[config.mk]
export PLATFORM = asap7
export DESIGN_NAME = ram_dma_flat
export DESIGN_NICKNAME = d
export VERILOG_FILES = /design/src/rtl/ram_bus_pkg.sv /design/src/rtl/ram_dma_if.sv /design/src/rtl/ram_dma.sv /design/src/flat_wrapper.sv
export SDC_FILE = /design/constraint.sdc
export NUM_CORES = 1
export LEC_CHECK = 0
export BUFFER_PORTS_ARGS = -buffer_cell BUFx3_ASAP7_75t_R
export CAP_MARGIN = 20
export CORE_MARGIN = 1
export CORE_UTILIZATION = 30
export CORNER = TC
export CTS_BUF_LIST = BUFx4_ASAP7_75t_R
export DETAILED_ROUTE_END_ITERATION = 12
export GPL_TIMING_DRIVEN = 0
export HOLD_SLACK_MARGIN = 15.0
export PLACE_DENSITY = 0.48
export SLEW_MARGIN = 0
export SYNTH_ARGS = -nofsm -noshare
export SYNTH_HDL_FRONTEND = slang
export SYNTH_SLANG_ARGS = --single-unit
export TNS_END_PERCENT = 1
[constraint.sdc]
# times in ps, capacitances in fF
create_clock -name clock -period 520 [get_ports clock]
set_input_delay 52 -clock clock [delete_from_list [all_inputs] [get_ports clock]]
set_output_delay 52 -clock clock [all_outputs]
set_load 10 [all_outputs]
[src/rtl/ram_bus_pkg.sv]
// Shared constants and types for the RAM bus initiator: widths, op codes,
// bus direction encoding and the DMA state enum.
package ram_bus_pkg;

    localparam int ADDR_W = 12;
    localparam int LEN_W  = 13;

    typedef enum logic {
        OP_FILL = 1'b0,
        OP_COPY = 1'b1
    } op_e;

    localparam logic RW_READ  = 1'b1;
    localparam logic RW_WRITE = 1'b0;

    typedef enum logic [2:0] {
        ST_IDLE    = 3'd0,
        ST_FILL_WR = 3'd1,
        ST_CP_RD   = 3'd2,
        ST_CP_CAP  = 3'd3,
        ST_CP_WR   = 3'd4,
        ST_DONE    = 3'd5
    } state_e;

endpackage

[src/rtl/ram_dma_if.sv]
// RAM port bundle: the DMA engine drives it as master, the RAM answers as slave.
interface ram_dma_if #(
    parameter int ADDR_W = ram_bus_pkg::ADDR_W
);
    logic [ADDR_W-1:0] address;
    logic              select;
    logic              rw;
    logic [7:0]        dataOut;
    logic [7:0]        dataIn;

    modport master (
        output address,
        output select,
        output rw,
        output dataOut,
        input  dataIn
    );

    modport slave (
        input  address,
        input  select,
        input  rw,
        input  dataOut,
        output dataIn
    );
endinterface

[src/rtl/ram_dma.sv]
// Fill/copy bus initiator for the 4 KiB RAM. Optional feature macro:
// RAM_DMA_CHECKSUM_EN adds an 8-bit modular sum of every byte written.
module ram_dma #(
    parameter int ADDR_W = ram_bus_pkg::ADDR_W,
    parameter int LEN_W  = ram_bus_pkg::LEN_W
) (
    input  logic              clock,
    input  logic              reset_n,
    input  logic              start,
    input  logic              op,
    input  logic [ADDR_W-1:0] srcAddr,
    input  logic [ADDR_W-1:0] dstAddr,
    input  logic [LEN_W-1:0]  length,
    input  logic [7:0]        fillValue,
    input  logic              abort,
    output logic              busy,
    output logic              done,
    output logic              aborted,
    output logic [LEN_W-1:0]  remaining,
    ram_dma_if.master         bus
`ifdef RAM_DMA_CHECKSUM_EN
    ,
    output logic [7:0]        checksum
`endif
);
    import ram_bus_pkg::*;

    localparam logic [LEN_W-1:0] MAX_LEN = LEN_W'(2 ** ADDR_W);

    state_e            r_state;
    logic [ADDR_W-1:0] r_src;
    logic [ADDR_W-1:0] r_dst;
    logic [7:0]        r_fill;
    logic [LEN_W-1:0]  r_remaining;
    logic              r_busy;
    logic              r_done;
    logic              r_aborted;
    logic [ADDR_W-1:0] r_address;
    logic              r_select;
    logic              r_rw;
    logic [7:0]        r_data_out;

    logic [LEN_W-1:0]  w_len_sat;
    logic              w_last;

    assign w_len_sat = (length > MAX_LEN) ? MAX_LEN : length;
    assign w_last    = (r_remaining == LEN_W'(1));

    assign busy        = r_busy;
    assign done        = r_done;
    assign aborted     = r_aborted;
    assign remaining   = r_remaining;
    assign bus.address = r_address;
    assign bus.select  = r_select;
    assign bus.rw      = r_rw;
    assign bus.dataOut = r_data_out;

    // Transfer FSM; bus and status outputs are set on entry to each state
    always_ff @(posedge clock or negedge reset_n) begin
        if (!reset_n) begin
            r_state     <= ST_IDLE;
            r_src       <= '0;
            r_dst       <= '0;
            r_fill      <= 8'h00;
            r_remaining <= '0;
            r_busy      <= 1'b0;
            r_done      <= 1'b0;
            r_aborted   <= 1'b0;
            r_address   <= '0;
            r_select    <= 1'b0;
            r_rw        <= RW_READ;
            r_data_out  <= 8'h00;
        end else begin
            r_done <= 1'b0;
            case (r_state)
                ST_IDLE: begin
                    if (start) begin
                        r_src       <= srcAddr;
                        r_dst       <= dstAddr;
                        r_fill      <= fillValue;
                        r_remaining <= w_len_sat;
                        r_aborted   <= 1'b0;
                        if (w_len_sat == LEN_W'(0)) begin
                            r_state <= ST_DONE;
                            r_done  <= 1'b1;
                        end else if (op == OP_COPY) begin
                            r_state   <= ST_CP_RD;
                            r_busy    <= 1'b1;
                            r_select  <= 1'b1;
                            r_rw      <= RW_READ;
                            r_address <= srcAddr;
                        end else begin
                            r_state    <= ST_FILL_WR;
                            r_busy     <= 1'b1;
                            r_select   <= 1'b1;
                            r_rw       <= RW_WRITE;
                            r_address  <= dstAddr;
                            r_data_out <= fillValue;
                        end
                    end
                end
                ST_FILL_WR: begin
                    r_dst       <= r_dst + ADDR_W'(1);
                    r_remaining <= r_remaining - LEN_W'(1);
                    if (abort || w_last) begin
                        r_state   <= ST_DONE;
                        r_busy    <= 1'b0;
                        r_done    <= 1'b1;
                        r_aborted <= abort;
                        r_select  <= 1'b0;
                        r_rw      <= RW_READ;
                    end else begin
                        r_address <= r_dst + ADDR_W'(1);
                    end
                end
                ST_CP_RD: begin
                    r_select <= 1'b0;
                    r_rw     <= RW_READ;
                    if (abort) begin
                        r_state   <= ST_DONE;
                        r_busy    <= 1'b0;
                        r_done    <= 1'b1;
                        r_aborted <= 1'b1;
                    end else begin
                        r_state <= ST_CP_CAP;
                    end
                end
                ST_CP_CAP: begin
                    if (abort) begin
                        r_state   <= ST_DONE;
                        r_busy    <= 1'b0;
                        r_done    <= 1'b1;
                        r_aborted <= 1'b1;
                    end else begin
                        // RAM read data is valid now; it becomes the byte to write
                        r_state    <= ST_CP_WR;
                        r_select   <= 1'b1;
                        r_rw       <= RW_WRITE;
                        r_address  <= r_dst;
                        r_data_out <= bus.dataIn;
                    end
                end
                ST_CP_WR: begin
                    r_src       <= r_src + ADDR_W'(1);
                    r_dst       <= r_dst + ADDR_W'(1);
                    r_remaining <= r_remaining - LEN_W'(1);
                    if (abort || w_last) begin
                        r_state   <= ST_DONE;
                        r_busy    <= 1'b0;
                        r_done    <= 1'b1;
                        r_aborted <= abort;
                        r_select  <= 1'b0;
                        r_rw      <= RW_READ;
                    end else begin
                        r_state   <= ST_CP_RD;
                        r_select  <= 1'b1;
                        r_rw      <= RW_READ;
                        r_address <= r_src + ADDR_W'(1);
                    end
                end
                ST_DONE: begin
                    r_state <= ST_IDLE;
                end
                default: begin
                    r_state  <= ST_IDLE;
                    r_busy   <= 1'b0;
                    r_select <= 1'b0;
                    r_rw     <= RW_READ;
                end
            endcase
        end
    end

`ifdef RAM_DMA_CHECKSUM_EN
    logic [7:0] r_checksum;

    assign checksum = r_checksum;

    // Running sum of bytes whose write completes on this edge
    always_ff @(posedge clock or negedge reset_n) begin
        if (!reset_n) begin
            r_checksum <= 8'h00;
        end else if (r_state == ST_IDLE && start) begin
            r_checksum <= 8'h00;
        end else if (r_select && r_rw == RW_WRITE) begin
            r_checksum <= r_checksum + r_data_out;
        end
    end
`endif

endmodule
[src/flat_wrapper.sv]
// flat-port wrapper written by rule: the top's interface ports become plain ports
module ram_dma_flat import ram_bus_pkg::*;
#(
    parameter int ADDR_W = ram_bus_pkg::ADDR_W,
    parameter int LEN_W  = ram_bus_pkg::LEN_W
)
  (clock, reset_n, start, op, srcAddr, dstAddr, length, fillValue, abort, busy, done, aborted, remaining, bus_address, bus_select, bus_rw, bus_dataOut, bus_dataIn);
  ram_dma_if #(.ADDR_W(ADDR_W)) bus_i ();
  input  logic clock;
  input  logic reset_n;
  input  logic start;
  input  logic op;
  input  logic [ADDR_W-1:0] srcAddr;
  input  logic [ADDR_W-1:0] dstAddr;
  input  logic [LEN_W-1:0] length;
  input  logic [7:0] fillValue;
  input  logic abort;
  output logic busy;
  output logic done;
  output logic aborted;
  output logic [LEN_W-1:0] remaining;
  output wire logic [$bits(bus_i.address)-1:0] bus_address;
  output wire logic [$bits(bus_i.select)-1:0] bus_select;
  output wire logic [$bits(bus_i.rw)-1:0] bus_rw;
  output wire logic [$bits(bus_i.dataOut)-1:0] bus_dataOut;
  input wire logic [$bits(bus_i.dataIn)-1:0] bus_dataIn;
  assign bus_address = bus_i.address;
  assign bus_select = bus_i.select;
  assign bus_rw = bus_i.rw;
  assign bus_dataOut = bus_i.dataOut;
  assign bus_i.dataIn = bus_dataIn;
  ram_dma #(.ADDR_W(ADDR_W), .LEN_W(LEN_W)) u_core (.clock(clock), .reset_n(reset_n), .start(start), .op(op), .srcAddr(srcAddr), .dstAddr(dstAddr), .length(length), .fillValue(fillValue), .abort(abort), .busy(busy), .done(done), .aborted(aborted), .remaining(remaining), .bus(bus_i));
endmodule
; Word level (Yosys, flattened, before mapping)
; Cells that the tools add are included.
[word_totals]
reg_bits = 65
ram_bits = 0
rom_bits = 0
latchBits = 0
mem_count = 0
input_bits = 58
output_inout_bits = 38
elab_cells = 99
[classes]
mux = 50
multipliers = 0
bitwise_logic = 1
order_cmp = 1
n_addsub = 3
n_eq_ne = 15
div = 0
reduce_logical = 18
shift = 0
[op_table]
columns = cell, count
row1 = 12-bit 2-to-1 mux, 8
row2 = 12-bit one-hot mux with 2 select lines, 2
row3 = 12-bit one-hot mux with 4 select lines, 1
row4 = 8-bit 2-to-1 mux, 4
row5 = 13-bit 2-to-1 mux, 2
row6 = 13-bit one-hot mux with 2 select lines, 1
row7 = "12-bit by 1-bit adder with 12-bit output, second input constant", 2
row8 = 1-bit 2-to-1 mux, 19
row9 = 8-bit one-hot mux with 2 select lines, 1
row10 = 3-bit 2-to-1 mux, 5
row11 = 3-bit one-hot mux with 5 select lines, 1
row12 = 5-bit AND reduction, 3
row13 = "13-bit by 1-bit equality test with 1-bit output, second input constant", 1
row14 = "13-bit > comparator, second input constant", 1
row15 = 13-bit logical NOT, 1
row16 = "13-bit by 1-bit subtractor with 13-bit output, second input constant", 1
row17 = "2-bit != test, second input constant", 6
row18 = 1-bit one-hot mux with 4 select lines, 2
row19 = "3-bit by 2-bit equality test with 1-bit output, second input constant", 2
row20 = "3-bit equality test, second input constant", 2
row21 = "2-bit by 1-bit != test with 1-bit output, second input constant", 3
row22 = 1-bit one-hot mux with 3 select lines, 2
row23 = 2-bit AND reduction, 3
row24 = 6-bit AND reduction, 1
row25 = 11 further kinds, 14

; Logic depth before layout (Yosys ltp)
; Gate-level depths: netlist of the first run.
[logic_depth]
depth_word = 6
ltp_mapped = 9
depth_no_buf = 5

; Worst setup path after synthesis of the first run
; No wires, ideal clock.
[synth_timing]
path_type = register -> register
start = register u_core.r_remaining[0] (netlist: u_core.remaining[0])
end = register u_core.r_address[10] (netlist: u_core.bus.address[10])
setup_slack_ps = 206.6
arrival_time_ps = 290.6
t_required_ps = 497.2
setup_time_ps = 22.8
stages_incl_launch_ff = 8
synth_period_minus_slack_ps = 313.4
n_path_buf = 2
path_cell_list = DFFASRHQNx1 -> INVx2 -> AND5x1 -> AO221x1 -> BUFx2 -> OR3x2 -> BUFx6f -> AO32x2
[synth_via]
elab_chain_cells = 4
[synth_rtl]
columns = element, line_no
row1 = start: declaration, ram_dma.sv:34  ; logic [LEN_W-1:0] r_remaining;
row2 = start signal: assignment, ram_dma.sv:81  ; r_remaining <= w_len_sat;
row3 = start signal: assignment, ram_dma.sv:104  ; r_remaining <= r_remaining - LEN_W'(1);
row4 = start signal: assignment, ram_dma.sv:146  ; r_remaining <= r_remaining - LEN_W'(1);
row5 = 13-bit by 1-bit equality test with 1-bit output (*), ram_dma.sv:47  ; assign w_last = (r_remaining == LEN_W'(1));
row6 = 1-bit logical OR (*), "ram_dma.sv:105, ram_dma.sv:147"
row7 = 2-bit != test (no source line), --
row8 = 6-bit AND reduction (no source line) (*), --
row9 = end signal: assignment, ram_dma.sv:97  ; r_address <= dstAddr;
row10 = end signal: assignment, ram_dma.sv:113  ; r_address <= r_dst + ADDR_W'(1);
row11 = end signal: assignment, ram_dma.sv:158  ; r_address <= r_src + ADDR_W'(1);
row12 = end: declaration, ram_dma.sv:38  ; logic [ADDR_W-1:0] r_address;
; Mark *: on every way between the ends. The rest lies on a longest branch, timed or not.
; A chain may end at the register's enable or synchronous reset.

; Final worst setup path of the first run
[layout_timing]
start = register u_core.r_state[0]
end = register u_core.r_address[1] (netlist: u_core.bus.address[1])
[layout_via]
elab_chain_cells = 3
[layout_rtl]
columns = element, line_no
row1 = start: declaration, ram_dma.sv:30  ; state_e r_state;
row2 = start signal: assignment, ram_dma.sv:61  ; r_state <= ST_IDLE;
row3 = start signal: assignment, ram_dma.sv:84  ; r_state <= ST_DONE;
row4 = start signal: assignment, ram_dma.sv:87  ; r_state <= ST_CP_RD;
row5 = 3-bit equality test (tied with other cells), ram_dma.sv:75  ; case (r_state)
row6 = 2-bit != test (no source line) / 4-bit nonzero test (equally long branches), --
row7 = 6-bit AND reduction (no source line), --
row8 = end signal: assignment, ram_dma.sv:91  ; r_address <= srcAddr;
row9 = end signal: assignment, ram_dma.sv:97
row10 = end signal: assignment, ram_dma.sv:113
; Several ways; a longest one is shown, not always the timed one.

==> results of run 1 <==
## critical path, stage by stage, from the launching register on
cell	delay, ps
DFFASRHQNx1	90
INVx1	31
BUFx3	36
NAND2x1	49
AND2x2	50
AO221x1	42
OA21x2	23
## flip-flops by register name, summed over array words and instances, names as in the netlist
name,cells
u_core.remaining,13
u_core.bus.address,12
u_core.r_dst,12
u_core.r_src,12
u_core.bus.dataOut,8
u_core.r_state,3
u_core.aborted,1
u_core.bus.rw,1
u_core.bus.select,1
u_core.busy,1
u_core.done,1
## placed cells by master, fill, tap and decap left out, types with 5 or more instances in the layout
cell type and count:
AND2x2 29, OA31x2 7, OR4x1 12, AO221x1 5, AND3x1 27, INVx1 70, AO21x1 64, AND4x2 5
OA21x2 23, NAND2x1 30, TIEHIx1 65, AO32x1 24, OA211x2 9, AO31x2 8, BUFx4 9, OAI21x1 19
INVx2 6, XNOR2x2 6, OR2x2 7, AOI21x1 21, OR3x1 25, BUFx3 103, DFFASRHQNx1 65, NOR2x1 14
AO22x1 14, AND4x1 12, BUFx2 31, AOI211x1 6
## timing repair
| action | 4_1_cts | 5_1_grt |
|---|---|---|
| hold endpoints to repair | 3 | 0 |
| endpoints found under the setup margin | 0 | 0 |
| setup buffers | 0 | 0 |
| hold buffers | 3 | 0 |
## logic make-up after synthesis
kind of cell | synth area share [%]
compound gates | 32.88
flops | 32.61
xor+xnor | 1.717
buf+inv | 9.649
simple gates | 23.08
other cells | 0.05789
## final timing paths
kind,cells after the start,to,slack (ps),startpoint
max in group asynchronous,1,u_core.bus.rw,399,reset_n
min in group clock,3,u_core.remaining[5],20,length[5]
max reg2reg,6,u_core.bus.address[1],178,u_core.r_state[0]
min,1,u_core.r_src[7],20,reset_n
max,6,u_core.bus.address[1],178,u_core.r_state[0]
min reg2reg,1,u_core.bus.dataOut[4],57,u_core.bus.dataOut[4]
## where the power goes
group | switching (mW) | internal, mW | leakage, nW
combinational | 0.576 | 0.413 | 52.1
sequential | 0.0712 | 0.257 | 11.4
clock | 0.0596 | 0.0355 | 1.53
total | 0.706 | 0.705 | 65.0
## cell type report
class                      instances  area [um2]
tie                               65       2.843
clock inverter                     7      0.4666
inverter                          71       3.120
timing repair buffer              97       8.442
tap                              116       3.383
clock buffer                       9      0.9185
sequential                        65       24.64
fill                            1269       156.2
multi-input combinational        399       43.58
buffer                            45       4.170
## metal layers
| layer | routed length (um) | part of all wire [%] | track usage, % | up-vias |
|---|---|---|---|---|
| M1 | - | - | - | 2377 |
| M2 | 956 | 41 | 20.59 | 3681 |
| M3 | 1084 | 47 | 16.80 | 409 |
| M5 | 62 | 2.7 | 2.253 | 0 |
| M6 | 0 | 0 | 0 | 0 |
| M7 | 0 | 0 | 0 | - |
| M4 | 206 | 8.9 | 2.508 | 48 |
## metrics by stage
| step | std cells | hold WS, ps |
|---|---|---|
| after floorplan | 645 | 25.33 |
| after global placement | 855 | 57.73 |
| after detailed placement | 855 | 58.95 |
| after CTS | 874 | 18.70 |
| after global routing | 874 | 16.28 |
| final | 874 | 20.25 |
==> results.yml, run 1 <==
timing:
  worst_slew_margin_rel_pct: 27.83
  period_minus_slack_ps: 341.6
  hold_viol: 0
  worst_slew_pin_slew_ps: 230.9
  setup_tns_ps: 0
  setup_viol: 0
  max_freq_mhz: 2927
  rsz0062_at_grt: "false"
  clock_skew_ps: 5.463
  worst_slack_ps: 178.4
  min_period_over_period_pct: 65.70
  slew_viol_final: 0
layout:
  areaGrowthSynthToFinish_pct: 21.19
  layout-drive-gt1-share_pct: 35.49
  n_antenna_cell: 0
  stdcell_area_um2: 91.56
  finalNetCount: 811
  fin_util_pct: 36.95
die:
  die_x_um: 17.87
  io-pin-count: 96
  dieArea_um2: 319.3
  rows: 58
  dieHeight_um: 17.87
  core_region_area_um2: 247.8
  start_util_pct: 30.49
synth:
  synth_commonest_cells: "INVx1 (70), DFFASRHQNx1 (65), AO21x1 (64)"
  async_flop_share_pct: 100.0
  synth_top_area_share_pct: 32.61
  ys_ff_latch: 65
  synth-main-ff-cell: "DFFASRHQNx1"
  ys_top_cells_by_area: "DFFASRHQNx1 (33%), AO21x1 (7.4%), INVx1 (4.1%)"
  synthCells: 581
  yosysWarnings: 1
  syn-mean-instance-area_um2: 0.1300
  synth_area_leader_cell: "DFFASRHQNx1"
  yosysMostFrequentCell: "INVx1"
  synth_cell_type_count: 49
  yosysSeqAreaShare_pct: 32.61
  syn-cell-area_um2: 75.55
routing:
  num_vias: 6515
  drc_errors: 0
  ant_nets: 0
  via_per_inst: 7.454
  wl_um: 2309
  wire_per_inst_um: 2.642
  dr.pass1.iters: 4
  first_iter_violations: 189
cts:
  cts-root-buf: "BUFx4"
  clockBufferDepth: 2
  cts_tree: "built"
  htreeDepth: 3
  cts.sinks: 65
  cts_resized: 0
  path_clk_slew_ps: 24
  numCtsBuffers: 9
  clk_latency_ps: 66
grt:
  grt_util_all_layers_pct: 8.614
  overflow: 0
  grt_max_degree: 66
  grt_pass1_wl_um: 3419
  grt_pass1_vias: 5883
hold_path:
  holdCritPathClass: "in2async"
placed_design:
  place_area_um2: 89.96
  dp_slack_ps: 187.3
  gp_congestion: 0.5491
  io_buffer_count: 94
  place_hpwl_um: 1740
critical_path:
  cp_data_arrival_time_ps: 389
  critPathKind: "reg2reg"
  endpoint_kind: "flop"
  worstPathRequired_ps: 567
  startpoint_type: "flop"
  critPathMaxFanout: 10
run:
  cap_violations: 0
pwr:
  power_mw: 1.411
  leakagePower_nw: 65.03
  peakVddDrop_v: 0.004555
  power_density_nw_per_um2: 15410
outcome:
  status: "completed"
Note: power is estimated with default switching activity, not from simulation.
==> run 2: changes to the inputs <==
--- a/config.mk
+++ b/config.mk
@@ -5,6 +5,7 @@
 export SDC_FILE = /design/constraint.sdc
 export NUM_CORES = 1
 export LEC_CHECK = 0
+export ABC_AREA = 1
 export BUFFER_PORTS_ARGS = -buffer_cell BUFx3_ASAP7_75t_R
 export CAP_MARGIN = 20
 export CORE_MARGIN = 1
==> constraint.sdc (replaced) <==
# times in ps, capacitances in fF
create_clock -name clock -period 340 [get_ports clock]
set_input_delay 34 -clock clock [delete_from_list [all_inputs] [get_ports clock]]
set_output_delay 34 -clock clock [all_outputs]
set_load 10 [all_outputs]
==> run 2 against run 1 <==
  * Via count down 6.0%
  * Cell count up 8.8%
  * Synthesized cell count up 2.1%
  * Global-route usage down 0.62 points
  * Maximum frequency up 3.5%
  * Clock power up 51%
  * Sequential power up 56%
  * First-iteration DRC count down 55%
  * Critical path depth up 4
  * Cell area up 3.2%
  * Clock skew down 1.3 ps
  * Sequential cell count unchanged
  * Critical path type unchanged
  * Largest cell class unchanged
==> results.yml, run 2 <==
synth:
  synth_compound_area_share_pct: 28.46
  syn-cell-area_um2: 73.26
  ys_ff_latch: 65
  yosysWarnings: 1
  synth_area_leader_cell: "DFFASRHQNx1"
  synth_commonest_cells: "INVx1 (81), NAND2x1 (71), AO21x1 (66)"
  syn-mean-instance-area_um2: 0.1235
  synthAdderAreaFrac_pct: 0
  ys_top_cells_by_area: "DFFASRHQNx1 (34%), NAND2x1 (8.5%), AO21x1 (7.9%)"
  yosysMostFrequentCell: "INVx1"
  synth-main-ff-cell: "DFFASRHQNx1"
  synth_cell_type_count: 34
  synth_top_area_share_pct: 33.63
  yosys.area_share.simple_pct: 28.04
  synth-xor-area-share_pct: 1.751
  async_flop_share_pct: 100.0
  yosysSeqAreaShare_pct: 33.63
  synthCells: 593
  synth_comb_area_leader: "compound AO/OA/AOI/OAI gates"
pwr:
  p_int_mw: 1.110
  leakagePower_nw: 66.25
  p_switching_mw: 1.180
  p_sw_share_pct: 51.53
  p_comb_share_pct: 71.4
  power_frac_clock_pct: 6.3
  peakVddDrop_v: 0.006327
  power_mw: 2.290
  pwr-share-seq_pct: 22.3
  power_density_nw_per_um2: 24230
placed_design:
  place_area_um2: 87.70
  gp_congestion: 0.5744
  io_buffer_count: 95
  place_hpwl_um: 1544
routing:
  drc_errors: 0
  ant_nets: 0
  first_iter_violations: 85
  wl_um: 1997
  num_vias: 6127
  dr.pass1.iters: 4
  wire_per_inst_um: 2.100
  via_per_inst: 6.443
grt:
  overflow: 0
  grt_util_all_layers_pct: 7.998
  grt_pass1_vias: 5960
  grt_max_degree: 66
  grt_pass1_wl_um: 3080
die:
  dieHeight_um: 17.63
  start_util_pct: 30.61
  core_region_area_um2: 239.3
  io-pin-count: 96
  die_x_um: 17.63
  dieArea_um2: 310.7
  rows: 57
timing:
  worst_slew_margin_rel_pct: 30.47
  period_minus_slack_ps: 330.1
  hold_viol: 0
  min_period_over_period_pct: 97.09
  max_freq_mhz: 3029
  hold-worst-slack_ps: 20.42
  clock_skew_ps: 4.161
  worst_slew_pin_slew_ps: 222.5
  slew_viol_final: 0
  rsz0062_at_grt: "true"
  setup_viol: 0
layout:
  fin_util_pct: 39.49
  final_cell_mix: "BUFx3 (112), INVx1 (81), BUFx2 (71), NAND2x1 (71), AO21x1 (66)"
  fillers: 1304
  n_antenna_cell: 0
  final_common_cell: "BUFx3"
  areaGrowthSynthToFinish_pct: 29.02
  largest_register_ff_count: 13
  layout-drive-gt1-share_pct: 35.36
  finalNetCount: 891
  stdcell_area_um2: 94.52
hold_path:
  holdCritPathClass: "in2reg"
critical_path:
  critPathKind: "reg2reg"
  critPathMaxFanout: 10
  cpMaxStageDelayCell: "DFFASRHQNx1"
  endpoint_kind: "flop"
  path_buf_inv: 2
  path_cells: "BUFx6f, NAND2x2, NOR2x2, NAND2x2, OAI21x1, AOI21x1, AND2x4, BUFx3, NAND2x1, OAI21x1"
  critical_path.max_stage_delay_ps: 63
  cp_top_family: "simple AND/OR/NAND/NOR gates"
  cp_data_arrival_time_ps: 375
  worstPathRequired_ps: 385
  startpoint_type: "flop"
cts:
  cts_tree: "built"
  clk_latency_ps: 64
  cts.sinks: 65
  path_clk_slew_ps: 23
  numCtsBuffers: 9
  clockBufferDepth: 2
  htreeDepth: 3
  cts-root-buf: "BUFx4"
outcome:
  status: "completed"
run:
  cap_violations: 0
==> run 2: logic make-up (layout without fill, tap and decap cells) <==
group	count (synthesis)	after routing
simple gates	220	220
other cells	1	65
flops	65	65
buf+inv	108	288
compound gates	191	191
xor+xnor	8	8
==> run 2: area by class of cell <==
type                    count  area (um2)  area share [%]
tie cells                  65       2.843           3.008
repair buffers            165       13.60           14.39
clock inverters             5      0.3208          0.3393
plain buffers              23       2.187           2.314
well taps                 114       3.324           3.517
inverters                  85       3.776           3.995
flip-flops and latches     65       24.64           26.07
clock buffers              10       1.021           1.080
multi-input cells         419       42.81           45.29
==> run 2: worst paths after layout <==
kind | from | end | slack, ps | cells past startpoint
worst max-delay path | u_core.r_state[0] | u_core.bus.dataOut[6] | 10 | 10
worst min-delay path | length[12] | u_core.r_state[1] | 20 | 4
worst max register to register | u_core.r_state[0] | u_core.bus.dataOut[6] | 10 | 10
worst min register to register | u_core.bus.dataOut[5] | u_core.bus.dataOut[5] | 56 | 1
max in group asynchronous | reset_n | u_core.bus.rw | 218 | 2
min in group asynchronous | reset_n | u_core.r_src[10] | 21 | 2
==> run 2: what timing repair did <==
item                                    in CTS  in global routing
hold endpoints to repair                    81                  0
pin swaps                                    0                  4
resized for setup                            1                  5
hold buffers                                57                  0
setup buffers                                2                 11
endpoints found under the setup margin      28                 23
==> run 2: per-layer routing <==
metal | routed length [um] | vias to the layer above | track usage, %
M7 | 0 | - | 0
M3 | 961 | 298 | 16.13
M1 | - | 2367 | -
M2 | 829 | 3390 | 18.75
M4 | 135 | 72 | 1.777
M6 | 0 | 0 | 0
M5 | 70 | 0 | 2.315
==> run 2: worst reg2reg max path, delay by kind of cell (launching register included) <==
| family | cells | stage delay, ps |
|---|---|---|
| DFF | 1 | 63 |
| AOI/OAI and AO/OA | 3 | 54 |
| and+or+nand+nor | 5 | 131 |
| buffers and inverters | 2 | 64 |
==> run 2: power by group through the flow <==
| stage | Sequential [mW] | Clock (mW) | Combinational (mW) |
|---|---|---|---|
| after global placement | 0.521 | 0 | 1.57 |
| after CTS | 0.512 | 0.147 | 1.60 |
| after floorplan | 0.506 | 0 | 1.31 |
| after detailed placement | 0.522 | 0 | 1.58 |
| final | 0.511 | 0.143 | 1.64 |
| after global routing | 0.520 | 0.156 | 1.71 |
==> run 2: stage by stage <==
stage / cells / setup TNS [ps] / setup slack (ps)
after CTS: 940 / -1.714 / -1.714
after global routing: 951 / -4.372 / -2.173
after detailed placement: 866 / -319.2 / -17.23
final: 951 / 0 / 9.885
after floorplan: 657 / 0 / 24.49
after global placement: 866 / -244.5 / -15.01
==> run 3: changes to the inputs <==
--- a/config.mk
+++ b/config.mk
@@ -11,8 +11,8 @@
 export CORE_MARGIN = 1
 export CORE_UTILIZATION = 30
 export CORNER = TC
-export CTS_BUF_LIST = BUFx4_ASAP7_75t_R
 export DETAILED_ROUTE_END_ITERATION = 12
+export GPL_ROUTABILITY_DRIVEN = 1
 export GPL_TIMING_DRIVEN = 0
 export HOLD_SLACK_MARGIN = 15.0
 export PLACE_DENSITY = 0.48
==> run 3 against run 2 <==
  * Cell area is 0.49% higher
  * Global-route usage barely moved
  * Worst setup slack gained 1.2 ps
  * First-iteration DRC count rose by 20%
  * Clock power is 24% higher
  * Cell count is the same
  * Combinational power about the same
  * Sequential share of layout area shrank 0.13 points
  * Critical endpoint unchanged
  * Largest cell class unchanged
  * Largest power group unchanged
  * Highest routed layer unchanged
==> results.yml, run 3 (synthesized netlist as in run 2, its figures left out) <==
placed_design:
  place_hpwl_um: 1544
  dp_slack_ps: -17.23
  gp_congestion: 0.5744
  io_buffer_count: 95
layout:
  layout-drive-gt1-share_pct: 35.36
  areaGrowthSynthToFinish_pct: 29.65
  final_cell_mix: "BUFx3 (112), INVx1 (81), BUFx2 (72)"
  largest_register_ff_count: 13
  final_common_cell: "BUFx3"
  finalNetCount: 891
  fillers: 1304
  n_antenna_cell: 0
timing:
  setup_viol: 0
  slew_viol_final: 0
  hold-worst-slack_ps: 20.58
  rsz0062_at_grt: "true"
  max_freq_mhz: 3041
  period_minus_slack_ps: 328.9
  worst_slack_ps: 11.12
  hold_viol: 0
  clock_skew_ps: 4.116
  worst_slew_margin_rel_pct: 30.29
  worst_slew_pin_slew_ps: 223.1
  min_period_over_period_pct: 96.73
grt:
  grt_max_degree: 66
  overflow: 0
  grt_pass1_wl_um: 3083
  grt_pass1_vias: 5955
  grt_util_all_layers_pct: 8.016
critical_path:
  critPathKind: "reg2reg"
  cp_data_arrival_time_ps: 375
  critPathMaxFanout: 10
  startpoint_type: "flop"
  endpoint_kind: "flop"
  worstPathRequired_ps: 386
pwr:
  p_sw_share_pct: 50.68
  p_switching_mw: 1.178
  p_comb_share_pct: 70.4
  power_density_nw_per_um2: 24470
  pwr-share-seq_pct: 22.0
  p_int_mw: 1.146
  peakVddDrop_v: 0.006643
  leakagePower_nw: 67.01
  power_frac_clock_pct: 7.7
  power_mw: 2.324
cts:
  clockBufferDepth: 2
  numCtsBuffers: 9
  cts.sinks: 65
  htreeDepth: 3
  cts_tree: "built"
  path_clk_slew_ps: 22
  clk_latency_ps: 65
  cts-root-buf: "BUFx4"
hold_path:
  holdCritPathClass: "in2reg"
die:
  core_region_area_um2: 239.3
  start_util_pct: 30.61
  die_x_um: 17.63
  dieHeight_um: 17.63
  io-pin-count: 96
  dieArea_um2: 310.7
  rows: 57
routing:
  dr.pass1.iters: 4
  wl_um: 1999
  drc_errors: 0
  wire_per_inst_um: 2.102
  first_iter_violations: 102
  num_vias: 6123
  via_per_inst: 6.438
  ant_nets: 0
outcome:
  status: "completed"
run:
  cap_violations: 0
run 3: final cells by class:
type	instances	area, um2	area share, %
tie cells	65	2.843	2.993
repair buffers	165	13.60	14.32
clock inverters	1	0.08748	0.09210
well taps	114	3.324	3.500
flip-flops and latches	65	24.64	25.94
clock buffers	14	1.720	1.811
plain buffers	23	2.187	2.302
multi-input cells	419	42.81	45.07
inverters	85	3.776	3.975
run 3: final timing paths:
kind | startpoint | to | slack [ps] | cells past startpoint
setup / recovery | u_core.r_state[0] | u_core.bus.dataOut[6] | 11 | 10
hold / removal | bus_dataIn[1] | u_core.bus.dataOut[1] | 21 | 5
min in group asynchronous | reset_n | u_core.r_src[10] | 21 | 2
hold reg to reg | u_core.bus.dataOut[6] | u_core.bus.dataOut[6] | 56 | 1
setup reg to reg | u_core.r_state[0] | u_core.bus.dataOut[6] | 11 | 10
max in group asynchronous | reset_n | u_core.bus.rw | 219 | 2
run 3: what timing repair did:
| item | in CTS | in global routing |
|---|---|---|
| pin swaps | 0 | 4 |
| hold buffers | 57 | 0 |
| endpoints found under the setup margin | 28 | 23 |
| hold endpoints to repair | 87 | 0 |
| resized for setup | 1 | 5 |
| setup buffers | 2 | 11 |
run 3: power by group through the flow:
stage | clock [mW] | combinational, mW | sequential [mW]
after floorplan | 0 | 1.31 | 0.506
after global placement | 0 | 1.57 | 0.521
after detailed placement | 0 | 1.58 | 0.522
after CTS | 0.183 | 1.60 | 0.512
after global routing | 0.191 | 1.71 | 0.520
final | 0.178 | 1.64 | 0.511
run 3: worst max-delay path, stage by stage (launching register included):
cell and delay [ps]:
DFFASRHQNx1 62, BUFx6f 26, NAND2x2 24, NOR2x2 28
NAND2x2 25, OAI21x1 21, AOI21x1 23, AND2x4 32
BUFx3 35, NAND2x1 17, OAI21x1 10
run 3: per-stage QoR:
stage / std cells / TNS (ps) / utilization, % / area [um2]
CTS: 940 / -1.537 / 39.21 / 93.85
finish: 951 / 0 / 39.69 / 94.99
global route: 951 / -0.6012 / 39.69 / 94.99
global placement: 866 / -244.5 / 36.64 / 87.70
detailed placement: 866 / -319.2 / 36.64 / 87.70
floorplan: 657 / 0 / - / 76.06
run 3: routing by layer:
| layer | up-vias | wire length, um | track usage, % |
|---|---|---|---|
| M7 | - | 0 | 0 |
| M6 | 0 | 0 | 0 |
| M5 | 0 | 68 | 2.077 |
| M4 | 78 | 139 | 2.084 |
| M3 | 283 | 961 | 16.14 |
| M2 | 3395 | 830 | 18.77 |
| M1 | 2367 | - | - |
